## src/rtl/spi_pkg.sv

```systemverilog
// Shared types and constants for the SPI-to-register-bus bridge.
package spi_pkg;

    localparam int unsigned CMD_RD_BIT = 7;
    localparam int unsigned SPI_ADDR_W = 7;
    localparam int unsigned SPI_DATA_W = 8;

    typedef enum logic [2:0] {
        IDLE,
        CMD,
        WRITE,
        RD_REQ,
        RD_CAP,
        READ
    } spi_bridge_state_t;

    // Address step after a data byte; 7-bit arithmetic wraps 7'h7F to 7'h00.
    function automatic logic [SPI_ADDR_W-1:0] next_addr(input logic [SPI_ADDR_W-1:0] addr,
                                                        input bit                    inc);
        return inc ? addr + 7'd1 : addr;
    endfunction

endpackage

```

## src/rtl/spi_reg_bridge.sv

```systemverilog
// Frames each ss-low SPI transaction into a command byte followed by auto-incrementing
// register writes, or prefetched register reads fed back as the next transmit byte.
module spi_reg_bridge
    import spi_pkg::*;
#(
    parameter logic [SPI_DATA_W-1:0] STATUS_BYTE = 8'hA5,
    parameter bit                    AUTO_INC    = 1'b1
) (
    input  logic                  clk,
    input  logic                  rst,
    input  logic                  ss,
    input  logic [SPI_DATA_W-1:0] rx_data,
    input  logic                  rx_valid,
    output logic [SPI_DATA_W-1:0] tx_data,
    output logic                  tx_valid,
    output logic [SPI_ADDR_W-1:0] reg_addr,
    output logic [SPI_DATA_W-1:0] reg_wdata,
    output logic                  reg_we,
    output logic                  reg_re,
    input  logic [SPI_DATA_W-1:0] reg_rdata,
    output logic                  busy
);

    spi_bridge_state_t     state_q;
    logic                  rx_valid_q;
    logic [SPI_DATA_W-1:0] tx_data_q;
    logic                  tx_valid_q;
    logic [SPI_ADDR_W-1:0] reg_addr_q;
    logic [SPI_DATA_W-1:0] reg_wdata_q;
    logic                  reg_we_q;
    logic                  reg_re_q;
    logic                  rx_evt;

    // rx_valid is a level that can stay high across many cycles; only its rise is a byte.
    assign rx_evt = rx_valid & ~rx_valid_q & ~ss;

    always_ff @(posedge clk or posedge rst) begin
        if (rst) begin
            state_q     <= IDLE;
            rx_valid_q  <= 1'b0;
            tx_data_q   <= '0;
            tx_valid_q  <= 1'b0;
            reg_addr_q  <= '0;
            reg_wdata_q <= '0;
            reg_we_q    <= 1'b0;
            reg_re_q    <= 1'b0;
        end else begin
            rx_valid_q <= rx_valid;
            reg_we_q   <= 1'b0;
            reg_re_q   <= 1'b0;
            if (ss) begin
                // Deselect wins over everything, including a byte arriving this cycle.
                state_q    <= IDLE;
                tx_data_q  <= '0;
                tx_valid_q <= 1'b0;
            end else begin
                unique case (state_q)
                    IDLE: begin
                        state_q    <= CMD;
                        tx_data_q  <= STATUS_BYTE;
                        tx_valid_q <= 1'b1;
                    end
                    CMD: begin
                        if (rx_evt) begin
                            reg_addr_q <= rx_data[SPI_ADDR_W-1:0];
                            if (rx_data[CMD_RD_BIT]) begin
                                state_q  <= RD_REQ;
                                reg_re_q <= 1'b1;
                            end else begin
                                state_q   <= WRITE;
                                tx_data_q <= '0;
                            end
                        end
                    end
                    WRITE: begin
                        if (reg_we_q) begin
                            reg_addr_q <= next_addr(reg_addr_q, AUTO_INC);
                        end
                        if (rx_evt) begin
                            reg_we_q    <= 1'b1;
                            reg_wdata_q <= rx_data;
                        end
                    end
                    RD_REQ: begin
                        state_q <= RD_CAP;
                    end
                    RD_CAP: begin
                        tx_data_q  <= reg_rdata;
                        reg_addr_q <= next_addr(reg_addr_q, AUTO_INC);
                        state_q    <= READ;
                    end
                    READ: begin
                        if (rx_evt) begin
                            state_q  <= RD_REQ;
                            reg_re_q <= 1'b1;
                        end
                    end
                    default: begin
                        state_q <= IDLE;
                    end
                endcase
            end
        end
    end

    assign tx_data   = tx_data_q;
    assign tx_valid  = tx_valid_q;
    assign reg_addr  = reg_addr_q;
    assign reg_wdata = reg_wdata_q;
    assign reg_we    = reg_we_q;
    assign reg_re    = reg_re_q;
    assign busy      = (state_q != IDLE);

endmodule

```

## config.mk

```make
export PLATFORM = ihp-sg13g2
export DESIGN_NAME = spi_reg_bridge
export DESIGN_NICKNAME = d
export VERILOG_FILES = /design/src/rtl/spi_pkg.sv /design/src/rtl/spi_reg_bridge.sv
export SDC_FILE = /design/constraint.sdc
export NUM_CORES = 1
export LEC_CHECK = 0
export ABC_AREA = 1
export BUFFER_PORTS_ARGS = -buffer_cell sg13g2_buf_2
export CAP_MARGIN = 20
export CORE_UTILIZATION = 49
export CTS_BUF_LIST = sg13g2_buf_2 sg13g2_buf_4 sg13g2_buf_8
export CTS_CLUSTER_DIAMETER = 120
export CTS_CLUSTER_SIZE = 7
export DETAILED_ROUTE_END_ITERATION = 7
export GPL_TIMING_DRIVEN = 0
export MAX_ROUTING_LAYER = Metal4
export PLACE_DENSITY_LB_ADDON = 0.12
export SLEW_MARGIN = 20
export SYNTH_ARGS = -nofsm -noshare
export SYNTH_HDL_FRONTEND = slang
export SYNTH_SLANG_ARGS = --single-unit
```

## constraint.sdc

```tcl
create_clock -name clk -period 0.9 [get_ports clk]
set_input_delay 0.135 -clock clk [delete_from_list [all_inputs] [get_ports clk]]
set_output_delay 0.135 -clock clk [all_outputs]
set_load 0.01 [all_outputs]
```

==> metrics.md, run 1 <==
| Metric | Value |
|---|---|
| H-tree depth | `3` |
| Final WS setup | `-196 ps` |
| Max incr delay on CP | `220 ps` |
| Final wirelength | `6.54 mm` |
| Largest net degree at the start of global routing | `9` |
| Iter 0 DRT Violations | `94` |
| VDD IR max | `13800 µV` |
| Max-fanout violation count | `0` |
| Slowest stage cell on the critical path | `dfrbpq_2` |
| Final-report setup violation count | `27` |
| # DRC | `0` |
| Worst-skew pair later-pin latency | `220 ps` |
| Skew final | `9.62 ps` |
| Core area | `0.00538 mm²` |
| Max Cap Violations | `0` |
| Slew HR | `90.4%` |
| CTS Buf Count | `9` |
| RSZ-0062 raised after global routing | `yes` |
| Clock Pin Slew Worst Setup and Hold Paths | `40 ps` |
| Via density | `5.51` |
| Synth Flop Type | `dfrbpq_1` |
| Fin cells | `287` |
| Failing checks | `setup timing` |
| Filler cells | `237` |
| Gate power share | `41.6%` |
| Critical path, cell by cell | `inv_8 -> nand2_2 -> nor2_2 -> inv_2 -> nand3b_1 -> nand3_1 -> buf_4 -> buf_2 -> o21ai_1` |
| CTS root buffer | `buf_4` |
| First-pass GRT wire length | `9.91 mm` |
| Leakage | `119 nW` |
| Final nets | `302` |
| YS warnings | `1` |
| Die Wd | `110 µm` |
| Sequential cell area fraction in the yosys report | `53.1%` |
| HPWL after DPL | `4.40 mm` |
| Post-synthesis cell type count | `23` |
| Wire per inst | `22.8 µm` |
| Synth Instances | `177` |
| Post-layout min period | `1100 ps` |
| Hold crit path type | `in2reg` |
| Area Overhead vs Synth | `45.3%` |
| Die Y | `110 µm` |
| Buf/Inv on CP | `4` |
| Clock sinks | `30` |
| CTS tree | `built` |
| Switching share of total power | `29.7%` |
| Hold depth | `1` |
| Largest delay contributor family on the critical path | `simple AND/OR/NAND/NOR gates` |
| Initial antenna violation count | `0` |
| CP Launch Type | `register` |
| GRT Residual Overflow | `0` |
| GRT Resource Usage Total | `10.4%` |
| Worst slew pin tran | `242 ps` |
| Ant. Diodes | `0` |
| Final hold vios | `0` |
| Crit path kind | `reg2reg` |
| Mapped Area | `0.00277 mm²` |
| Reg power frac | `45.2%` |
| Initial Utilization | `51.5%` |
| CTS Buffer Depth | `2` |
| Metal2 wire length | `3.40 mm` |
| Run status | `finished with violations` |
| Worst R2R Path Depth | `9` |
| P_sw | `0.00182 W` |
| Syn Area/Cell | `15.6 µm²` |
| Die ar. | `0.0121 mm²` |
| Drt first pass iters | `4` |
| DR WL Metal4 | `337 µm` |
| Cell Rows | `19` |
| Req. time, crit path | `980 ps` |
| Hold Slack | `14.6 ps` |
| Metal3 WL post-DR | `2.80 mm` |
| Syn Nets | `197` |
| Hold buffers post-CTS | `0` |
| # IOs | `47` |
| IO buf count | `46` |
| Post-DRT Antenna Nets | `0` |
| Placed Cells | `231` |
| Internal power | `0.00430 W` |
| Clk pwr share | `13.3%` |
| Fmax achieved | `912 MHz` |
| Final period util | `122%` |
| Flops & latches, synth | `30` |
| Vias in the first global route | `1577` |
| PwrDens | `1520 mW/mm²` |
| Share of layout cells above drive strength 1 | `41.8%` |
| Worst path arrival time | `1180 ps` |
| Worst-path maximum fanout | `4` |
| Final Max Tran Viols | `0` |
| RD Place Congestion | `0.647` |
| DR vias | `1582` |
| CP Capture Type | `register` |
| Critical path depth in cells | `9` |
| Tapcell Cnt | `0` |
cells in the mapped netlist (2+ instances only):
| master | instances | area (µm²) |
|---|---|---|
| a21oi_1 | 12 | 109 |
| buf_8 | 2 | 47.2 |
| dfrbpq_1 | 30 | 1470 |
| inv_1 | 19 | 103 |
| inv_2 | 3 | 21.8 |
| mux2_1 | 5 | 90.7 |
| nand2_1 | 38 | 276 |
| nand2_2 | 3 | 32.7 |
| nand2b_1 | 2 | 18.1 |
| nand3_1 | 14 | 127 |
| nand3b_1 | 2 | 25.4 |
| nor2_1 | 17 | 123 |
| nor2_2 | 4 | 43.5 |
| nor3_1 | 4 | 36.3 |
| o21ai_1 | 14 | 127 |
what timing repair did:
item / in CTS / in global routing
hold endpoints to repair: 0 / 1
setup endpoints to repair: 25 / 32
setup buffers: 36 / 13
resized for setup: 25 / 27
pin swaps: 18 / 16
cloned: 0 / 0
metal layers:
| metal | part of all wire (%) | GRT usage, % | vias to the layer above |
|---|---|---|---|
| Metal4 | 5.2 | 0.475 | 0 |
| Metal3 | 43 | 11.5 | 59 |
| Metal1 | - | - | 811 |
| Metal2 | 52 | 18.8 | 712 |
| Metal5 | 0 | - | - |
power by group through the flow:
stage / sequential (W) / combinational (W) / clock, W
2_1_floorplan: 0.00281 / 0.000981 / 0
3_5_place_dp: 0.00277 / 0.00166 / 0
6_report: 0.00276 / 0.00254 / 0.000812
4_1_cts: 0.00273 / 0.00208 / 0.000827
3_3_place_gp: 0.00275 / 0.00160 / 0
5_1_grt: 0.00281 / 0.00276 / 0.000897
logic make-up after synthesis:
logic type	count (synthesis)	share of synthesized area, %
simple gates	88	26.7
compound gates	27	8.98
buf+inv	26	7.41
flops	30	53.1
mux	5	3.28
xor+xnor	1	0.525
stage by stage:
stage | setup slack [ps] | TNS, ps | total power, W | util [%] | cell area, µm²
2_1_floorplan | -24.9 | -74.7 | 0.00379 | - | 2780
5_1_grt | -240 | -5130 | 0.00646 | 74.8 | 4020
6_report | -196 | -3830 | 0.00612 | 74.8 | 4020
4_1_cts | -112 | -2110 | 0.00564 | 70.8 | 3810
3_3_place_gp | -202 | -7680 | 0.00435 | 59.4 | 3190
3_5_place_dp | -321 | -6120 | 0.00444 | 60.5 | 3250
worst reg2reg max path, stage delays in order (launching register included):
cell and delay (ps):
dfrbpq_2 220, inv_8 40, nand2_2 70, nor2_2 110, inv_2 50, nand3b_1 50
nand3_1 140, buf_4 120, buf_2 80, o21ai_1 90
sequential cells by signal, indices dropped and copies added, names as in the netlist:
name and count:
reg_addr 7, reg_re 1, reg_wdata 8, reg_we 1
rx_valid_q 1, state_q 3, tx_data 8, tx_valid 1
layout by cell type (no fill, tap or decap):
cell	Yosys	routed
nand3_1	14	14
nand2_1	38	24
nor3_1	4	1
buf_8	2	6
a21oi_1	12	12
buf_4	1	10
inv_4	0	1
nand2_2	3	17
inv_1	19	20
inv_2	3	3
nand2b_2	1	1
nand2b_1	2	2
a21o_1	1	1
o21ai_1	14	14
buf_2	0	59
nor2b_2	1	1
nor3_2	1	4
nor2_1	17	11
buf_16	0	3
dfrbpq_1	30	26
dfrbpq_2	0	4
and3_1	1	1
inv_8	1	1
nor2_2	4	10
mux2_1	5	5
buf_1	0	33
nand3b_1	2	2
xor2_1	1	1
final timing paths:
kind	from	to	slack, ps
worst max-delay path	state_q[2]	tx_data[5]	-200
max in group asynchronous	rst	tx_data[3]	140
min in group asynchronous	rst	reg_wdata[2]	270
worst min register to register	tx_data[6]	tx_data[6]	290
worst min-delay path	rx_valid	rx_valid_q	10
worst max register to register	state_q[2]	tx_data[5]	-200
cell type report:
cell class / instances / area (µm²) / share of cell area [%]
Timing Repair Buffer: 94 / 960 / 23.9
Inverter: 23 / 149 / 3.70
Buffer: 3 / 61.7 / 1.53
Clock buffer: 14 / 176 / 4.38
Sequential cell: 30 / 1480 / 36.7
Clock inverter: 2 / 10.9 / 0.271
Multi-Input combinational cell: 121 / 1190 / 29.5
(Power assumes the default switching activity.)
==> run 2: changes to the inputs <==
--- a/config.mk
+++ b/config.mk
@@ -8,8 +8,8 @@
 export ABC_AREA = 1
 export BUFFER_PORTS_ARGS = -buffer_cell sg13g2_buf_2
 export CAP_MARGIN = 20
-export CORE_UTILIZATION = 49
-export CTS_BUF_LIST = sg13g2_buf_2 sg13g2_buf_4 sg13g2_buf_8
+export CORE_MARGIN = 30
+export CORE_UTILIZATION = 47
 export CTS_CLUSTER_DIAMETER = 120
 export CTS_CLUSTER_SIZE = 7
 export DETAILED_ROUTE_END_ITERATION = 7
==> run 2 against run 1 <==
The run still ends with setup timing unresolved. Clock power fell by 7.9%. Clock skew is 6.2 ps lower. Global-route usage fell by 3.1 points. Count of clock-buffer cells in the layout shrank 1. Setup slack better by 18 ps. Register-to-register slack gained 20 ps. Flip-flop and latch count unchanged. Final cell count down 1.7%. Final area rose by 0.41%.
==> metrics.md, run 2 (same netlist as run 1, synthesis figures left out) <==
| Metric | Value |
|---|---|
| Run status | `finished with violations` |
| Failing checks | `setup timing` |
| Worst path arrival time | `1160 ps` |
| Largest net degree at the start of global routing | `9` |
| Die Y | `137 µm` |
| VDD IR max | `12700 µV` |
| Final nets | `298` |
| Clock Pin Slew Worst Setup and Hold Paths | `40 ps` |
| Worst-path maximum fanout | `8` |
| Filler cells | `266` |
| H-tree depth | `3` |
| Die Wd | `137 µm` |
| CTS root buffer | `buf_4` |
| CP Launch Type | `register` |
| Clock sinks | `30` |
| RR Endpoint | `tx_data[0]` |
| Final Core Density | `70.0%` |
| Final Max Tran Viols | `0` |
| Final wirelength | `7.02 mm` |
| Final period util | `120%` |
| GRT Resource Usage Total | `7.27%` |
| Most frequent cells in the layout | `buf_2 (55), buf_1 (28), nand2_1 (27)` |
| Final-report setup violation count | `27` |
| First-pass GRT wire length | `10.4 mm` |
| Worst-skew pair later-pin latency | `220 ps` |
| Wire per inst | `24.9 µm` |
| PwrDens | `1490 mW/mm²` |
| Die ar. | `0.0187 mm²` |
| CP Capture Type | `register` |
| GRT Residual Overflow | `0` |
| CTS Buf Count | `9` |
| Area Overhead vs Synth | `45.9%` |
| IO buf count | `46` |
| FF-to-FF Start | `state_q[0]` |
| HPWL after DPL | `4.97 mm` |
| Cell Rows | `20` |
| Initial Utilization | `48.0%` |
| Worst R2R Path Depth | `8` |
| CTS Buffer Depth | `2` |
| Hold depth | `3` |
| Vias in the first global route | `1624` |
| Final hold vios | `0` |
| Slew HR | `88.4%` |
| Tapcell Cnt | `0` |
| Via density | `5.53` |
| Iter 0 DRT Violations | `108` |
| Skew final | `3.42 ps` |
| Most common cell after layout, fill and taps aside | `buf_2` |
| Post-layout min period | `1080 ps` |
| Ant. Diodes | `0` |
| # DRC | `0` |
| Worst slew pin tran | `291 ps` |
| Initial antenna violation count | `0` |
| Design area | `0.00404 mm²` |
| # IOs | `47` |
| Hold Crit Start | `reg_rdata[6]` |
| CTS tree | `built` |
| RSZ-0062 raised after global routing | `yes` |
| Share of layout cells above drive strength 1 | `45.0%` |
| Core area | `0.00577 mm²` |
| Max-fanout violation count | `0` |
| Crit path kind | `reg2reg` |
| Fmax achieved | `928 MHz` |
| R2r setup slk | `-180 ps` |
| RD Place Congestion | `0.636` |
| DP Area | `0.00325 mm²` |
| DR vias | `1560` |
| Drt first pass iters | `4` |
| Hold crit path type | `in2reg` |
| Final WS setup | `-178 ps` |
| Post-DRT Antenna Nets | `0` |
| WHS Endpoint | `tx_data[6]` |
| Max Cap Violations | `0` |
| Req. time, crit path | `980 ps` |
| Leakage | `142 nW` |
run 2: cell count changes in the layout (fill, tap and decap cells not counted), moves of 3 or more:
| cell | previous run | this run |
|---|---|---|
| buf_2 | 59 | 55 |
| a21oi_1 | 12 | 7 |
| buf_1 | 33 | 28 |
| nand2_2 | 17 | 14 |
| nor2_1 | 11 | 7 |
| nand2_1 | 24 | 27 |
| a21oi_2 | 0 | 5 |
| buf_8 | 6 | 9 |
| nor2_2 | 10 | 14 |
run 2: layout make-up:
class	count	area [µm²]	area share (%)
multi-input combinational	121	1220	30.2
inverter	23	151	3.73
timing repair buffer	90	960	23.8
sequential	30	1480	36.6
buffer	3	61.7	1.53
clock inverter	2	10.9	0.270
clock buffer	13	160	3.96
run 2: critical path, cell delays in order, from the launching register on:
cell,delay [ps]
dfrbpq_2,230
nand2_2,80
nor2_2,110
nand3_1,130
nand3_1,100
buf_4,120
buf_8,80
nand2_1,40
o21ai_1,50
run 2: metal layers:
layer	track usage (%)	vias to the layer above	wire, µm
Metal4	0.253	0	301
Metal3	8.52	55	3060
Metal2	12.7	705	3660
Metal5	-	-	0
Metal1	-	800	-
run 2: worst max path at each step:
| stage | startpoint | to | slack (ps) | cells after the start |
|---|---|---|---|---|
| after global routing | state_q[1] | tx_data[0] | -240 | 8 |
| after global placement | rst | reg_we | -210 | 2 |
| after floorplan | state_q[1] | reg_wdata[3] | -20 | 8 |
| after CTS | state_q[1] | tx_data[0] | -120 | 8 |
| final | state_q[0] | tx_data[0] | -180 | 8 |
| after detailed placement | state_q[1] | reg_wdata[7] | -360 | 9 |
run 2: through the flow:
step	std cells	TNS, ps	worst slack, ps	total power [W]	hold slack [ps]
after floorplan	177	-74.7	-24.9	0.00379	167
after global placement	223	-7990	-209	0.00439	240
after detailed placement	231	-6540	-356	0.00447	242
after CTS	277	-2010	-121	0.00588	2.97
after global routing	282	-4690	-238	0.00638	86.6
final	282	-3090	-178	0.00603	95.1
run 2: what timing repair did:
action | CTS | global route
setup buffers | 33 | 10
gates resized for setup | 42 | 20
hold buffers | 0 | 1
endpoints found under the setup margin | 27 | 28
pin swaps | 20 | 14
hold endpoints to repair | 0 | 1
run 2: power by group:
part | switching (W) | internal (W)
Combinational | 0.00121 | 0.00130
Sequential | 0.000265 | 0.00250
Clock | 0.000327 | 0.000421
Total | 0.00180 | 0.00422
==> run 3: changes to the inputs <==
--- a/config.mk
+++ b/config.mk
@@ -16,6 +16,7 @@
 export GPL_TIMING_DRIVEN = 0
 export MAX_ROUTING_LAYER = Metal4
 export PLACE_DENSITY_LB_ADDON = 0.12
+export RECOVER_POWER = 100
 export SLEW_MARGIN = 20
 export SYNTH_ARGS = -nofsm -noshare
 export SYNTH_HDL_FRONTEND = slang
==> run 3 against run 2 <==
The run still ends with setup timing unresolved. Hold slack got worse by 2.4 ps. Clock power barely moved. Setup slack improved by 11 ps. Via count rose by 0.32%. Final area fell by 1.2%. Utilization fell by 0.85 points. First-iteration DRC count fell by 12%. Sequential power barely moved. Global-route usage did not move. Register-to-register slack barely moved. Count of clock-buffer cells in the layout did not move. Non-clock buffer count did not move. Critical endpoint is now reg_wdata[7]. Largest cell class unchanged.
==> metrics.md, run 3 (same netlist as run 1, synthesis figures left out) <==
| Metric | Value |
|---|---|
| Run status | `finished with violations` |
| Failing checks | `setup timing` |
| Worst slew pin tran | `293 ps` |
| # DRC | `0` |
| Max Cap Violations | `0` |
| Area Overhead vs Synth | `44.1%` |
| CTS tree | `built` |
| Req. time, crit path | `1000 ps` |
| Max incr delay on CP | `240 ps` |
| CP most frequent cell | `nor2_2` |
| VDD IR max | `12900 µV` |
| Most common cell after layout, fill and taps aside | `buf_1` |
| GRT Resource Usage Total | `7.27%` |
| # IOs | `47` |
| RD Place Congestion | `0.636` |
| Largest net degree at the start of global routing | `9` |
| Iter 0 DRT Violations | `95` |
| CTS root buffer | `buf_4` |
| Hold crit path type | `in2reg` |
| Hold Slack | `92.7 ps` |
| Max-fanout violation count | `0` |
| Initial Utilization | `48.0%` |
| Die ar. | `0.0187 mm²` |
| DP Area | `0.00325 mm²` |
| Cell Rows | `20` |
| Leakage | `142 nW` |
| PnR Total Power | `0.00594 W` |
| CTS Buffer Depth | `2` |
| Final period util | `119%` |
| Initial antenna violation count | `0` |
| Final wirelength | `6.99 mm` |
| Via density | `5.55` |
| Wire per inst | `24.8 µm` |
| Metal3 WL post-DR | `3.06 mm` |
| Fin cells | `282` |
| Clock sinks | `30` |
| GRT Residual Overflow | `0` |
| Skew final | `3.53 ps` |
| Final hold vios | `0` |
| Crit path kind | `reg2reg` |
| Vias in the first global route | `1624` |
| DR WL Metal4 | `316 µm` |
| HPWL after DPL | `4.97 mm` |
| Drt first pass iters | `4` |
| Fmax achieved | `937 MHz` |
| Slowest stage cell on the critical path | `dfrbpq_2` |
| Die Y | `137 µm` |
| First-pass GRT wire length | `10.4 mm` |
| Filler cells | `281` |
| CP Launch Type | `register` |
| DR vias | `1565` |
| H-tree depth | `3` |
| Tapcell Cnt | `0` |
| PwrDens | `1490 mW/mm²` |
| Design area | `0.00399 mm²` |
| Metal2 wire length | `3.61 mm` |
| Slew HR | `88.3%` |
| Final-report setup violation count | `27` |
| CTS Buf Count | `9` |
| Worst path arrival time | `1170 ps` |
| Post-DRT Antenna Nets | `0` |
| Core area | `0.00577 mm²` |
| Critical path, cell by cell | `inv_4 -> nor2_2 -> nand2_2 -> nor2_2 -> inv_2 -> nor2_2 -> buf_8 -> buf_16 -> mux2_1` |
| Most frequent cells in the layout | `buf_1 (54), buf_2 (29), nand2_1 (27), dfrbpq_1 (27), inv_1 (19)` |
| Worst-skew pair later-pin latency | `220 ps` |
| Post-layout min period | `1070 ps` |
| Clock Pin Slew Worst Setup and Hold Paths | `40 ps` |
| Final WS setup | `-167 ps` |
| Final Max Tran Viols | `0` |
| CP Capture Type | `register` |
| Share of layout cells above drive strength 1 | `35.5%` |
| DP Worst Slack | `-356 ps` |
| Ant. Diodes | `0` |
| RSZ-0062 raised after global routing | `yes` |
| Placed Cells | `231` |
| Die Wd | `137 µm` |
| IO buf count | `46` |
| Worst-path maximum fanout | `8` |
| Final nets | `298` |
## run 3: changes by cell type in the layout (fill, tap and decap cells not counted)
cell	change
buf_1	+26
buf_2	-26
dfrbpq_1	+1
dfrbpq_2	-1
## run 3: layout make-up
cell class | count | area, µm² | area share (%)
Multi-Input combinational cell | 121 | 1220 | 30.5
Inverter | 23 | 151 | 3.78
Timing Repair Buffer | 90 | 913 | 22.9
Clock buffer | 13 | 160 | 4.00
Clock inverter | 2 | 10.9 | 0.273
Sequential cell | 30 | 1480 | 37.0
Buffer | 3 | 61.7 | 1.55
## run 3: repair_timing
action / in CTS / in global routing
hold buffers: 0 / 1
setup buffers: 33 / 10
pin swaps: 20 / 14
endpoints found under the setup margin: 27 / 28
hold endpoints to repair: 0 / 1
resized for setup: 42 / 20
## run 3: layer usage
metal,GRT usage (%),share of wire (%)
Metal3,8.52,44
Metal5,-,0
Metal4,0.253,4.5
Metal2,12.7,52
## run 3: worst max-delay path: cells and delay by family, from the launching register on
family / cells / cell delay, ps
flops: 1 / 240
buf+inv: 4 / 270
mux: 1 / 150
simple gates: 4 / 290
## run 3: through the flow
stage	TNS [ps]	utilization [%]
floorplan	-74.7	-
global placement	-7990	55.3
detailed placement	-6540	56.4
CTS	-2010	67.3
global route	-4710	69.1
finish	-3040	69.1
## run 3: where the power goes
group	switching, W	internal (W)
registers	0.000261	0.00249
logic	0.00122	0.00123
clock network	0.000326	0.000421
total	0.00180	0.00414
## run 3: path summary, 6_finish.rpt
kind	slack, ps	start	to	depth (start not counted)
max	-170	state_q[1]	reg_wdata[7]	9
min	90	reg_rdata[6]	tx_data[6]	3
max reg2reg	-170	state_q[1]	reg_wdata[7]	9
min reg2reg	290	tx_data[7]	tx_data[7]	2
max in group asynchronous	60	rst	state_q[2]	5
min in group asynchronous	280	rst	tx_valid	3
